$ cat src/rtl/axis_sync_fifo_pkt.sv
// -----------------------------------------------------------------------------
// axis_sync_fifo_pkt
//
// Single-clock AXI-Stream FIFO with first-word fall-through output and an
// optional store-and-forward packet mode.
//
// In word mode the output is valid whenever any word is stored. In packet
// mode a word is only offered once the packet it belongs to is complete
// (its tlast word is stored). A packet larger than the FIFO would never
// complete, so when the FIFO fills with no complete packet inside it,
// a release flag opens the output and the oversize packet cuts through
// until its tlast word leaves (or the FIFO runs dry).
//
// Ports
//   clk            : single clock, rising edge
//   rst_n          : asynchronous active-low reset
//   s_axis_tvalid  : upstream word valid
//   s_axis_tready  : FIFO can accept a word (low during and just after reset)
//   s_axis_tdata   : upstream data, P_DATA_WIDTH bits
//   s_axis_tlast   : last word of a packet
//   m_axis_tvalid  : output word valid
//   m_axis_tready  : downstream accepts the word
//   m_axis_tdata   : output data (fall-through from storage)
//   m_axis_tlast   : tlast stored with the output word
//   fill_level     : number of stored words
//   almost_full    : fill_level >= P_AFULL_THR
//   almost_empty   : fill_level <= P_AEMPTY_THR
//   pkt_count      : number of complete packets stored
// -----------------------------------------------------------------------------
module axis_sync_fifo_pkt #(
  parameter int P_DATA_WIDTH  = 16,
  parameter int P_FIFO_DEPTH  = 16,
  parameter int P_PACKET_MODE = 0,
  parameter int P_AFULL_THR   = P_FIFO_DEPTH - 2,
  parameter int P_AEMPTY_THR  = 2
) (
  input  logic                            clk,
  input  logic                            rst_n,

  input  logic                            s_axis_tvalid,
  output logic                            s_axis_tready,
  input  logic [P_DATA_WIDTH-1:0]         s_axis_tdata,
  input  logic                            s_axis_tlast,

  output logic                            m_axis_tvalid,
  input  logic                            m_axis_tready,
  output logic [P_DATA_WIDTH-1:0]         m_axis_tdata,
  output logic                            m_axis_tlast,

  output logic [$clog2(P_FIFO_DEPTH):0]   fill_level,
  output logic                            almost_full,
  output logic                            almost_empty,
  output logic [$clog2(P_FIFO_DEPTH):0]   pkt_count
);

  localparam int AW = $clog2(P_FIFO_DEPTH);  // pointer width
  localparam int CW = AW + 1;                // counter width (holds DEPTH)
  localparam int EW = P_DATA_WIDTH + 1;      // stored entry: {tlast, tdata}

  localparam logic [CW-1:0] C_DEPTH  = CW'(P_FIFO_DEPTH);
  localparam logic [CW-1:0] C_AFULL  = CW'(P_AFULL_THR);
  localparam logic [CW-1:0] C_AEMPTY = CW'(P_AEMPTY_THR);
  localparam logic [CW-1:0] C_ONE    = CW'(1);

  // ---------------------------------------------------------------------------
  // State
  // ---------------------------------------------------------------------------
  logic [EW-1:0] r_mem [P_FIFO_DEPTH];
  logic [AW-1:0] r_wr_ptr;
  logic [AW-1:0] r_rd_ptr;
  logic [CW-1:0] r_fill_level;
  logic [CW-1:0] r_pkt_count;
  logic          r_release;
  // Holds tready low through reset and releases it on the first edge after
  // rst_n rises, so upstream never sees the FIFO ready while it is clearing.
  logic          r_ready_en;

  // ---------------------------------------------------------------------------
  // Handshake decode
  // ---------------------------------------------------------------------------
  logic          w_full;
  logic          w_empty;
  logic          w_push;
  logic          w_pop;
  logic          w_push_last;
  logic          w_pop_last;
  logic [EW-1:0] w_rd_word;

  assign w_full  = (r_fill_level == C_DEPTH);
  assign w_empty = (r_fill_level == '0);

  // tready comes only from registers, so it never depends on s_axis_tvalid.
  assign s_axis_tready = r_ready_en && !w_full;

  generate
    if (P_PACKET_MODE != 0) begin : g_pkt_valid
      assign m_axis_tvalid = !w_empty && ((r_pkt_count != '0) || r_release);
    end else begin : g_word_valid
      assign m_axis_tvalid = !w_empty;
    end
  endgenerate

  assign w_push      = s_axis_tvalid && s_axis_tready;
  assign w_pop       = m_axis_tvalid && m_axis_tready;
  assign w_push_last = w_push && s_axis_tlast;
  assign w_pop_last  = w_pop && m_axis_tlast;

  // Fall-through read: the head entry is always on the output. While stalled
  // neither r_rd_ptr nor the head entry can change (writes only target free
  // slots), so data/tlast stay stable as the stream protocol requires.
  assign w_rd_word    = r_mem[r_rd_ptr];
  assign m_axis_tdata = w_rd_word[P_DATA_WIDTH-1:0];
  assign m_axis_tlast = w_rd_word[P_DATA_WIDTH];

  // ---------------------------------------------------------------------------
  // Next-state logic
  // ---------------------------------------------------------------------------
  logic [CW-1:0] w_fill_nxt;
  logic [CW-1:0] w_pkt_nxt;
  logic          w_release_nxt;

  // NOTE: every output of a combinational block gets a default on entry;
  // a path that leaves one unassigned would infer a latch.
  always_comb begin
    w_fill_nxt = r_fill_level;
    unique case ({w_push, w_pop})
      2'b10:   w_fill_nxt = r_fill_level + C_ONE;
      2'b01:   w_fill_nxt = r_fill_level - C_ONE;
      default: w_fill_nxt = r_fill_level;
    endcase

    w_pkt_nxt = r_pkt_count;
    unique case ({w_push_last, w_pop_last})
      2'b10:   w_pkt_nxt = r_pkt_count + C_ONE;
      2'b01:   w_pkt_nxt = r_pkt_count - C_ONE;
      default: w_pkt_nxt = r_pkt_count;
    endcase

    // Release opens the output for a packet that cannot fit: FIFO full and
    // not one complete packet inside. It closes once that packet's tlast
    // leaves, or when the FIFO drains mid-packet (the remainder then waits
    // for its tlast like any other packet).
    w_release_nxt = r_release;
    if (w_pop_last || (w_fill_nxt == '0)) begin
      w_release_nxt = 1'b0;
    end else if (w_full && (r_pkt_count == '0)) begin
      w_release_nxt = 1'b1;
    end
  end

  // ---------------------------------------------------------------------------
  // Control registers
  // ---------------------------------------------------------------------------
  // NOTE: sequential state is updated with non-blocking assignments so every
  // register samples the pre-edge values of the others.
  always_ff @(posedge clk or negedge rst_n) begin
    if (!rst_n) begin
      r_wr_ptr     <= '0;
      r_rd_ptr     <= '0;
      r_fill_level <= '0;
      r_pkt_count  <= '0;
      r_release    <= 1'b0;
      r_ready_en   <= 1'b0;
    end else begin
      r_ready_en   <= 1'b1;
      r_fill_level <= w_fill_nxt;
      r_pkt_count  <= w_pkt_nxt;
      r_release    <= w_release_nxt;
      // Depth is a power of two, so the natural roll-over of an AW-bit
      // pointer is the wrap from DEPTH-1 back to 0.
      if (w_push) begin
        r_wr_ptr <= r_wr_ptr + AW'(1);
      end
      if (w_pop) begin
        r_rd_ptr <= r_rd_ptr + AW'(1);
      end
    end
  end

  // ---------------------------------------------------------------------------
  // Storage
  // ---------------------------------------------------------------------------
  // NOTE: the memory has no reset; clearing the pointers and fill level is
  // what discards old words, and stale contents are never presented as valid.
  always_ff @(posedge clk) begin
    if (w_push) begin
      r_mem[r_wr_ptr] <= {s_axis_tlast, s_axis_tdata};
    end
  end

  // ---------------------------------------------------------------------------
  // Status outputs (decoded from registers only, so glitch-free per cycle)
  // ---------------------------------------------------------------------------
  assign fill_level   = r_fill_level;
  assign pkt_count    = r_pkt_count;
  assign almost_full  = (r_fill_level >= C_AFULL);
  assign almost_empty = (r_fill_level <= C_AEMPTY);

endmodule

$ cat config.mk
export PLATFORM = asap7
export DESIGN_NAME = axis_sync_fifo_pkt
export DESIGN_NICKNAME = d
export VERILOG_FILES = /design/src/rtl/axis_sync_fifo_pkt.sv
export SDC_FILE = /design/constraint.sdc
export NUM_CORES = 1
export LEC_CHECK = 0
export ABC_AREA = 1
export BUFFER_PORTS_ARGS = -buffer_cell BUFx2_ASAP7_75t_R
export CAP_MARGIN = 20
export CORE_ASPECT_RATIO = 0.8
export CORE_MARGIN = 3
export CORE_UTILIZATION = 51
export CORNER = TC
export CTS_CLUSTER_DIAMETER = 10
export CTS_CLUSTER_SIZE = 16
export DETAILED_ROUTE_END_ITERATION = 16
export GPL_ROUTABILITY_DRIVEN = 0
export PLACE_DENSITY = 0.72
export SYNTH_ARGS = -nofsm -noshare
export SYNTH_HDL_FRONTEND = slang
export SYNTH_SLANG_ARGS = --single-unit
export TNS_END_PERCENT = 20
$ cat constraint.sdc
# times in ps, capacitances in fF
create_clock -name clk -period 380 [get_ports clk]
set_input_delay 38 -clock clk [delete_from_list [all_inputs] [get_ports clk]]
set_output_delay 38 -clock clk [all_outputs]
set_load 5 [all_outputs]
==> impl_results.md, run 1 <==
* Final Hold Violating Endpoints at 0
* Critical Path Start Type: register
* Grt M3 use at 15.9%
* Gr usage total at 7.89%
* Crit path time final at 423 ps
* Max Cap Viol at 0
* Port bufs at 51
* Num CTS Buffers at 22
* CTS H-tree lvls at 1
* RSZ-0062 raised after global routing: true
* Core area at 367 um^2
* Row count at 63
* CTS tree: done
* Setup ws final at -42.7 ps
* Post-synthesis xor/xnor area fraction at 0.838%
* Yosys warns at 1
* Placed Instances at 1583
* WP buf/inv at 5
* Detail Route Antenna Nets at 0
* Pre-CTS WS at -2.38 ps
* Commonest non-fill, non-tap cell in the layout: AO21x1
* Worst path cell trace: BUFx6f, BUFx16f, INVx8, BUFx12f, AO21x1, AO21x1, OA211x2, NOR2x1, OAI21x1, OAI21x1, BUFx3
* Finished Layout Cells at 1655
* WP data arrival at 385 ps
* Maximum clock path buffer count at 3
* Req. time, crit path at 342 ps
* Area grow syn2layout at 10.4%
* Slew Viols, Final at 0
* Iter 0 DRT Violations at 372
* Ant diodes at 0
* Cell count after synthesis at 1432
* Share of cells above drive strength 1 at 23.3%
* Die H at 23.3 um
* Cell family with most CP delay: compound AO/OA/AOI/OAI gates
* Dpl hpwl at 2.62 mm
* Die area at 645 um^2
* Fmax at 2.37 GHz
* Routed vias/inst at 8.02
* Worst hold margin at 7.00 ps
* Most frequent cells in the layout: 396 x AO21x1, 274 x NOR2x1, 272 x DFFHQNx1
* Final Net Count at 1550
* GRT busiest layer: M2
* # clock sinks at 291
* WS Path Type: register to output port
* R2R depth at 16
* Synth cell types at 33
* Critical path depth in cells at 11
* DR vias at 13300
* I/O Pins at 52
* Post-synthesis adder-cell area fraction at 0.426%
* Flops & latches, synth at 291
* CP Capture Type: output port
* Worst Tran Pin Value at 99.4 ps
* Clk Latency, worst-skew pair at 94 ps
* Hold Path Class: input pin to register
* Root Driver: BUFx8
* Leak Pwr at 170 nW
* Total wire length at 4.42 mm
* Critical path's largest stage delay at 59 ps
* Status: finished with violations
* Avg WL per Cell at 2.67 um
* Worst-path fanout max at 8
* Failing checks: negative setup slack
* M2 Usage GRT at 19.2%
* Worst hold path depth at 3
* Fill cells at 1783
* Clock Power Share at 13.0%
* Slew HR at 69.0%
* Largest family of logic cells by synthesized area: compound AO/OA/AOI/OAI gates
* Psw at 0.00191 W
* Final setup vio count at 20
* Max stage delay cell, worst path: DFFASRHQNx1
* Final Skew at 10.7 ps
* M4 usage at 1.90%
* Initial Utilization at 52.1%
* Pwr/cell area at 26000 mW/mm^2
* Vias in the first global route at 11500
* Largest net degree at the start of global routing at 41
* Crit share post-route at 111%
* GRT overflow at 0
* Residual DRC at 0
* Part of the power in registers at 38.0%
* Combinational fraction of design power at 49.0%
* Post-Syn Area per Cell at 0.134 um^2
* Die width at 27.7 um
* Reg clk slew, reported paths at 15 ps
* Sw Share at 34.8%
* Simple-Gate Fraction of Synth Area at 19.9%
* Internal power at 0.00358 W
* Worst vdd ir at 11.3 mV
* Post-synthesis compound-gate area fraction at 27.2%
* First drt pass iteration count at 4
* Register area share after synthesis at 45.2%
* Post-Syn Area at 191 um^2
* First-pass GRT wire length at 6.56 mm
[worst paths after layout]
check | start | endpoint | slack [ps]
hold reg to reg | r_mem[15][6]$_DFFE_PP_ | r_mem[15][6]$_DFFE_PP_ | 66
setup reg to reg | r_rd_ptr[0]$_DFFE_PN0P_ | pkt_count[3]$_DFFE_PN0P_ | -36
setup / recovery | r_rd_ptr[1]$_DFFE_PN0P_ | m_axis_tdata[0] | -43
max in group asynchronous | rst_n | pkt_count[0]$_DFFE_PN0P_ | 331
hold / removal | s_axis_tlast | r_mem[8][16]$_DFFE_PP_ | 7
min in group asynchronous | rst_n | fill_level[3]$_DFFE_PN0P_ | 17
[worst reg2reg max path, stage by stage, from the launching register on]
cell	delay, ps
DFFASRHQNx1	63
BUFx3	25
BUFx6f	20
BUFx12f	22
AND2x2	25
NOR2x1	12
OAI21x1	16
NAND3x1	19
NAND3x2	27
NOR2x2	16
FAx1	27
INVx1	22
FAx1	30
BUFx3	26
OAI21x1	11
NAND2x1	15
XOR2x2	23
[metrics by stage]
stage / setup TNS [ps] / instance area (um^2) / utilization (%) / total power [W]
final: -703 / 211 / 57.5 / 0.00550
after global routing: -937 / 211 / 57.5 / 0.00567
after CTS: -691 / 211 / 57.3 / 0.00546
after detailed placement: -2.38 / 198 / 53.8 / 0.00461
after global placement: -1.41 / 198 / 53.8 / 0.00459
after floorplan: -144 / 193 / - / 0.00420
[flip-flops by register name, summed over array words and instances (netlist names)]
signal and flops:
pkt_count 5, fill_level 5, r_mem 272, r_ready_en 1
r_rd_ptr 4, r_wr_ptr 4
[final cells by class]
class	count	area, um^2	area share (%)
Clock buffer	25	6.84	3.23
Sequential cell	291	86.5	40.9
Inverter	37	1.85	0.876
Tie cell	20	0.875	0.414
Timing Repair Buffer	171	17.7	8.38
Tap cell	126	3.67	1.74
Clock inverter	3	0.802	0.379
Multi-Input combinational cell	982	93.1	44.1
[cell families after synthesis]
family	Yosys count
AO/OA/AOI/OAI	549
XOR/XNOR	10
adder cells (fa/ha/maj)	4
buffers and inverters	158
flip-flops	291
other	1
AND/OR/NAND/NOR	419
[cell usage after synthesis, drive strengths merged]
| library cell | number | area [um^2] |
|---|---|---|
| OA21 | 67 | 6.84 |
| OR2 | 5 | 0.437 |
| NAND2 | 42 | 3.73 |
| INV | 37 | 1.62 |
| FA | 4 | 0.816 |
| AND3 | 13 | 1.15 |
| TIEHI | 1 | 0.0437 |
| AO221 | 13 | 1.90 |
| DFFHQN | 272 | 79.3 |
| AOI21 | 7 | 0.816 |
| AND2 | 9 | 0.846 |
| OR4 | 1 | 0.102 |
| OA22 | 1 | 0.146 |
| OR3 | 52 | 4.61 |
| OA211 | 35 | 4.08 |
| OAI22 | 7 | 1.02 |
| NOR3 | 2 | 0.321 |
| AO32 | 7 | 0.816 |
| XOR2 | 10 | 1.60 |
| DFFASRHQN | 19 | 7.20 |
| NAND3 | 4 | 0.642 |
| BUF | 121 | 10.6 |
| AO21 | 396 | 34.6 |
| OAI21 | 16 | 1.87 |
| NOR2 | 291 | 26.3 |
[power groups by stage]
stage / registers, W / clock network (W) / logic [W]
after global placement: 0.00211 / 0 / 0.00247
final: 0.00209 / 0.000713 / 0.00269
after CTS: 0.00209 / 0.000715 / 0.00266
after global routing: 0.00211 / 0.000743 / 0.00281
after floorplan: 0.00208 / 0 / 0.00213
after detailed placement: 0.00211 / 0 / 0.00250
[metal layers]
layer,up-vias,part of all wire (%),wire length [um]
M7,-,0,0
M6,0,0,0
M5,0,2.1,92
M4,88,12,523
M3,829,48,2100
M2,7347,38,1700
M1,5001,-,-
[timing repair]
action,4_1_cts,5_1_grt
endpoints found under the hold margin,277,0
hold buffers,21,0
endpoints found under the setup margin,18,21
setup buffers,10,1
cloned,9,3
pin swaps,11,12
gates resized for setup,67,10
No activity file was read; power rests on OpenSTA's default activity.
==> inputs of run 2 (changes only) <==
--- a/config.mk
+++ b/config.mk
@@ -17,6 +17,7 @@
 export DETAILED_ROUTE_END_ITERATION = 16
 export GPL_ROUTABILITY_DRIVEN = 0
 export PLACE_DENSITY = 0.72
+export SKIP_CTS_REPAIR_TIMING = 1
 export SYNTH_ARGS = -nofsm -noshare
 export SYNTH_HDL_FRONTEND = slang
 export SYNTH_SLANG_ARGS = --single-unit
==> run 2 against run 1 <==
Effect of this change:
- the flow still finishes with violations (negative setup slack)
- wire length is 1.2% lower
- sequential cell count is the same
- non-clock buffer count rose by 8
- design area grew 0.20%
- combinational power is essentially flat
- critical path type unchanged
- critical endpoint is now m_axis_tdata[2]
- sequential power about the same
==> impl_results.md, run 2 (synthesis gave the netlist of run 1 again) <==
* R2r setup slk at -30 ps (+6 ps)
* Detail Route Antenna Nets at 0 (unchanged)
* Max Cap Viol at 0 (unchanged)
* Die width at 27.7 um (unchanged)
* Initial Utilization at 52.1% (unchanged)
* Num CTS Buffers at 22 (unchanged)
* Pre-CTS WS at -2.38 ps (unchanged)
* Sequential Area at 86.5 um^2 (unchanged)
* Setup ws final at -55.8 ps (-13.1 ps)
* Hold Path Class: input pin to register
* Worst-path fanout max at 14 (+6)
* Worst Tran Pin Value at 105 ps (+5.70 ps)
* Max stage delay cell, worst path: DFFASRHQNx1
* Root Driver: BUFx8
* # clock sinks at 291 (unchanged)
* Commonest non-fill, non-tap cell in the layout: AO21x1
* Worst path cell trace: BUFx10, INVx8, NOR2x2, INVx3, BUFx12f, OA21x2, OA21x2, AO221x1, NAND2x1, BUFx3
* Maximum clock path buffer count at 3 (unchanged)
* WP data arrival at 398 ps (+13 ps)
* Psw at 0.00190 W (-0.41%)
* RSZ-0062 raised after global routing: true
* DR top layer: M5
* Status: finished with violations
* Final Net Count at 1558 (+0.52%)
* Critical Path Start Type: register
* Total wire length at 4.36 mm (-1.2%)
* Slew HR at 67.2% (-1.8 points)
* Vias in the first global route at 11300 (-1.9%)
* Critical path's largest stage delay at 75 ps (+16 ps)
* Worst hold margin at 6.25 ps (-0.753 ps)
* DR vias at 13100 (-1.2%)
* Largest net degree at the start of global routing at 41 (unchanged)
* CTS tree: done
* CTS H-tree lvls at 1 (unchanged)
* Worst vdd ir at 11.4 mV (+0.26%)
* WL M3 at 2.05 mm (-2.6%)
* Worst path most repeated cell: OA21x2
* Reg with most FFs: r_mem
* Clock Power Share at 13.0% (about the same)
* WS Path Type: register to output port
* Sw Share at 34.7% (-0.12 points)
* Placed Instances at 1583 (unchanged)
* Iter 0 DRT Violations at 392 (+5.4%)
* Area grow syn2layout at 10.6%
* Leak Pwr at 170 nW (+0.27%)
* Finished Layout Cells at 1663 (+0.48%)
* Routed vias/inst at 7.88 (-1.7%)
* GRT overflow at 0 (unchanged)
* Max FFs per register at 272 (unchanged)
* Fmax at 2.29 GHz (-3.0%)
* Crit share post-route at 115% (+3.4 points)
* Port bufs at 51 (unchanged)
* Combinational fraction of design power at 49.0% (about the same)
* Final Hold Violating Endpoints at 0 (unchanged)
* First drt pass iteration count at 4 (unchanged)
* Failing checks: negative setup slack
* Clk Latency, worst-skew pair at 94 ps (about the same)
* Share of cells above drive strength 1 at 23.6% (+0.27 points)
* Final Skew at 11.5 ps (+0.850 ps)
* Dpl hpwl at 2.62 mm (unchanged)
* Multi-input logic area at 93.0 um^2 (-0.13%)
* Wire length on M2 at 1.67 mm (-2.0%)
* Crit path time final at 436 ps (+13.1 ps)
* WP buf/inv at 5 (unchanged)
* Die area at 645 um^2 (unchanged)
* M4 routed WL at 547 um (+4.6%)
* Ant diodes at 0 (unchanged)
* I/O Pins at 52 (unchanged)
* Avg WL per Cell at 2.62 um (-1.7%)
* CP Capture Type: output port
* Gr usage total at 7.53% (-0.36 points)
* Most frequent cells in the layout: 396 x AO21x1, 275 x NOR2x1, 272 x DFFHQNx1
* Slew Viols, Final at 0 (unchanged)
* First-pass GRT wire length at 6.32 mm (-3.7%)
* Fill cells at 1799 (+0.90%)
* Final setup vio count at 19 (-5.0%)
* Row count at 63 (unchanged)
* Reg clk slew, reported paths at 21 ps (+6 ps)
* Residual DRC at 0 (unchanged)
* Cell family with most CP delay: buffers and inverters
* Part of the power in registers at 38.1% (about the same)
* Core area at 367 um^2 (unchanged)
* Post-Route Utilization at 57.7% (+0.12 points)
* Pwr/cell area at 25900 mW/mm^2 (-0.26%)
* Internal power at 0.00359 W (+0.12%)
* Die H at 23.3 um (unchanged)
* Req. time, crit path at 342 ps (about the same)
==> run 2: cell types whose count changed in the layout (fill, tap and decap cells not counted), sizes merged <==
cell,before,now
BUF,196,204
==> run 2: metrics by stage <==
stage | setup TNS, ps | cell area (um^2) | total power, W
after floorplan | -144 | 193 | 0.00420
after detailed placement | -2.38 | 198 | 0.00461
after global placement | -1.41 | 198 | 0.00459
after global routing | -1036 | 212 | 0.00567
after CTS | -1473 | 205 | 0.00531
final | -875 | 212 | 0.00549
==> run 2: worst reg2reg max path, stage by stage, from the launching register on <==
cell         delay (ps)
DFFASRHQNx1          75
BUFx6f               30
BUFx3                24
OR2x2                26
AOI21x1              15
OAI21x1              14
NAND3x1              28
NAND3x2              19
NOR2x2               15
FAx1                 21
INVx1                23
FAx1                 25
BUFx3                26
OAI21x1               8
NAND2x1              12
XOR2x2               33
==> run 2: area by class of cell <==
class | count | share of cell area [%]
Sequential cell | 291 | 40.8
Clock buffer | 25 | 3.23
Timing Repair Buffer | 179 | 8.61
Inverter | 37 | 0.881
Multi-Input combinational cell | 982 | 43.9
Tap cell | 126 | 1.73
Tie cell | 20 | 0.413
Clock inverter | 3 | 0.379
==> run 2: routing by layer <==
| metal | vias up | track usage [%] |
|---|---|---|
| M7 | - | 0 |
| M1 | 5017 | - |
| M6 | 0 | 0 |
| M4 | 85 | 2.03 |
| M5 | 0 | 1.19 |
| M3 | 817 | 15.0 |
| M2 | 7183 | 18.2 |
==> run 2: worst paths after layout <==
| check | startpoint | endpoint | cells past startpoint |
|---|---|---|---|
| min in group asynchronous | rst_n | fill_level[3]$_DFFE_PN0P_ | 5 |
| max reg2reg | r_rd_ptr[0]$_DFFE_PN0P_ | pkt_count[3]$_DFFE_PN0P_ | 15 |
| max | r_rd_ptr[0]$_DFFE_PN0P_ | m_axis_tdata[2] | 10 |
| min | s_axis_tlast | r_mem[0][16]$_DFFE_PP_ | 3 |
| min reg2reg | r_mem[15][6]$_DFFE_PP_ | r_mem[15][6]$_DFFE_PP_ | 2 |
| max in group asynchronous | rst_n | pkt_count[4]$_DFFE_PN0P_ | 5 |
==> run 2: power by group through the flow <==
stage / registers, W / clock network, W / logic (W)
3_5_place_dp: 0.00211 / 0 / 0.00250
5_1_grt: 0.00212 / 0.000744 / 0.00281
6_report: 0.00209 / 0.000713 / 0.00269
2_1_floorplan: 0.00208 / 0 / 0.00213
3_3_place_gp: 0.00211 / 0 / 0.00247
4_1_cts: 0.00209 / 0.000715 / 0.00251
==> inputs of run 3 (changes only) <==
--- a/config.mk
+++ b/config.mk
@@ -9,7 +9,7 @@
 export BUFFER_PORTS_ARGS = -buffer_cell BUFx2_ASAP7_75t_R
 export CAP_MARGIN = 20
 export CORE_ASPECT_RATIO = 0.8
-export CORE_MARGIN = 3
+export CORE_MARGIN = 1.2
 export CORE_UTILIZATION = 51
 export CORNER = TC
 export CTS_CLUSTER_DIAMETER = 10
@@ -17,7 +17,6 @@
 export DETAILED_ROUTE_END_ITERATION = 16
 export GPL_ROUTABILITY_DRIVEN = 0
 export PLACE_DENSITY = 0.72
-export SKIP_CTS_REPAIR_TIMING = 1
 export SYNTH_ARGS = -nofsm -noshare
 export SYNTH_HDL_FRONTEND = slang
 export SYNTH_SLANG_ARGS = --single-unit
==> run 3 against run 2 <==
Effect of this change:
- the run still ends with negative setup slack unresolved
- die area is 26% lower
- setup slack improved by 13 ps
- sequential cell count is the same
- clock skew decreased by 1.0 ps
- utilization decreased by 0.83 points
- sequential power barely moved
- design area decreased by 1.4%
- non-clock buffer count shrank 33
- count of clock-buffer cells in the layout is the same
- largest power group unchanged
==> impl_results.md, run 3 (synthesis gave the netlist of run 1 again) <==
* Status: finished with violations
* Failing checks: negative setup slack
* Commonest non-fill, non-tap cell in the layout: AO21x1
* Fmax at 2.37 GHz (+3.1%)
* Core area at 367 um^2 (unchanged)
* Final Hold Violating Endpoints at 0 (unchanged)
* DR vias at 13000 (-0.95%)
* Crit path time final at 423 ps (-13.2 ps)
* CTS tree: done
* I/O Pins at 52 (unchanged)
* Area grow syn2layout at 9.05%
* WP data arrival at 385 ps (-13 ps)
* CTS H-tree lvls at 1 (unchanged)
* Wire length on M2 at 1.69 mm (+1.3%)
* Final instance area at 209 um^2 (-1.4%)
* WS Path Type: register to output port
* GRT overflow at 0 (unchanged)
* Detail Route Antenna Nets at 0 (unchanged)
* Initial Utilization at 52.1% (unchanged)
* Final Net Count at 1525 (-2.1%)
* Critical Path Start Type: register
* Max Cap Viol at 0 (unchanged)
* Share of cells above drive strength 1 at 21.9% (-1.7 points)
* Avg WL per Cell at 2.58 um (-1.6%)
* Placed Area at 197 um^2 (-0.60%)
* Largest net degree at the start of global routing at 50 (+22%)
* Total wire length at 4.21 mm (-3.6%)
* Req. time, crit path at 342 ps (about the same)
* Hold Path Class: input pin to register
* Ant diodes at 0 (unchanged)
* CP Capture Type: output port
* Pwr/cell area at 25900 mW/mm^2 (-0.14%)
* Residual DRC at 0 (unchanged)
* Reg with most FFs: r_mem
* M4 usage at 2.22% (+0.19 points)
* # clock sinks at 291 (unchanged)
* M4 routed WL at 463 um (-15%)
* Worst-path fanout max at 27 (+13)
* Setup ws final at -42.6 ps (+13.2 ps)
* Port bufs at 51 (unchanged)
* Final setup vio count at 19 (unchanged)
* Crit share post-route at 111% (-3.5 points)
* WL M3 at 1.98 mm (-3.0%)
* Most frequent cells in the layout: 396 x AO21x1, 275 x NOR2x1, 272 x DFFHQNx1
* Die area at 475 um^2 (-26%)
* First-pass GRT wire length at 6.35 mm (+0.51%)
* Routed vias/inst at 7.97 (+1.1%)
* Root Driver: BUFx8
* Iter 0 DRT Violations at 341 (-13%)
* Max FFs per register at 272 (unchanged)
* Worst vdd ir at 12.2 mV (+6.8%)
* Leak Pwr at 166 nW (-2.2%)
* M2 Usage GRT at 26.3% (+8.1 points)
* Power Total at 0.00541 W (-1.6%)
* First drt pass iteration count at 3 (-1)
* Reg clk slew, reported paths at 14 ps (-7 ps)
* Dpl hpwl at 2.46 mm (-6.0%)
* Clk Latency, worst-skew pair at 93 ps (about the same)
* RSZ-0062 raised after global routing: true
* Die width at 24.1 um (-13%)
* Slew Viols, Final at 0 (unchanged)
* GRT busiest layer: M2
* Row count at 63 (unchanged)
* Final Skew at 10.5 ps (-1.01 ps)
* Gr usage total at 10.3% (+2.8 points)
* Worst Tran Pin Value at 90.5 ps (-14.6 ps)
* Vias in the first global route at 11300 (+0.20%)
* Num CTS Buffers at 22 (unchanged)
* Maximum clock path buffer count at 3 (unchanged)
* Slew HR at 71.7% (+4.6 points)
* Grt M3 use at 20.5% (+5.5 points)
* Die H at 19.7 um (-15%)
==> run 3: what timing repair did <==
action / 4_1_cts / 5_1_grt
setup buffers: 7 / 0
setup endpoints to repair: 17 / 20
hold buffers: 21 / 0
gates resized for setup: 64 / 7
endpoints found under the hold margin: 277 / 0
pin swaps: 16 / 14
cloned: 3 / 1
==> run 3: worst max-delay path: stages (launching register included) <==
cell,delay (ps)
DFFASRHQNx1,65
BUFx6f,31
BUFx16f,26
AO21x1,28
AO21x1,21
OA211x2,34
AO21x1,23
OAI22x1,19
BUFx3,31
==> run 3: layout make-up <==
cell class              instances  area [um^2]
fillers                      1843          159
multi-input cells             982         93.0
flip-flops and latches        291         86.5
repair buffers                146         15.3
clock buffers                  25         6.84
well taps                     126         3.67
inverters                      37         1.79
tie cells                      20        0.875
clock inverters                 2        0.787
==> run 3: final timing paths <==
path                                    startpoint                        end  slack [ps]  depth (start not counted)
setup / recovery           r_rd_ptr[0]$_DFFE_PN0P_            m_axis_tdata[7]         -43                          8
hold / removal                        s_axis_tlast     r_mem[2][16]$_DFFE_PP_           4                          3
setup reg to reg           r_rd_ptr[0]$_DFFE_PN0P_   pkt_count[3]$_DFFE_PN0P_         -32                         15
hold reg to reg            r_mem[15][15]$_DFFE_PP_    r_mem[15][15]$_DFFE_PP_          66                          2
max in group asynchronous                    rst_n   pkt_count[4]$_DFFE_PN0P_         332                          5
min in group asynchronous                    rst_n  fill_level[3]$_DFFE_PN0P_          19                          5
==> run 3: where the power goes <==
part / total (W) / internal (W) / leakage [nW] / switching, W
Clock: 0.000712 / 0.000383 / 11.2 / 0.000329
Sequential: 0.00209 / 0.00176 / 65.4 / 0.000327
Combinational: 0.00260 / 0.00138 / 89.8 / 0.00122
==> run 3: metrics by stage <==
| stage | TNS [ps] | instances | hold slack, ps | worst slack (ps) | util (%) |
|---|---|---|---|---|---|
| final | -619 | 1629 | 4.11 | -42.6 | 56.8 |
| after detailed placement | -5.09 | 1570 | 53.9 | -5.09 | 53.5 |
| after CTS | -564 | 1628 | 2.94 | -38.8 | 56.7 |
| after global routing | -835 | 1629 | 4.56 | -53.6 | 56.8 |
| after global placement | 0 | 1570 | 52.9 | 0.825 | 53.5 |
| after floorplan | -144 | 1451 | 16.8 | -51.7 | - |
==> run 3: layer usage <==
layer,vias up,part of all wire [%]
M7,-,0
M6,0,0
M5,0,1.6
M4,84,11
M3,752,47
M2,7191,40
M1,4950,-
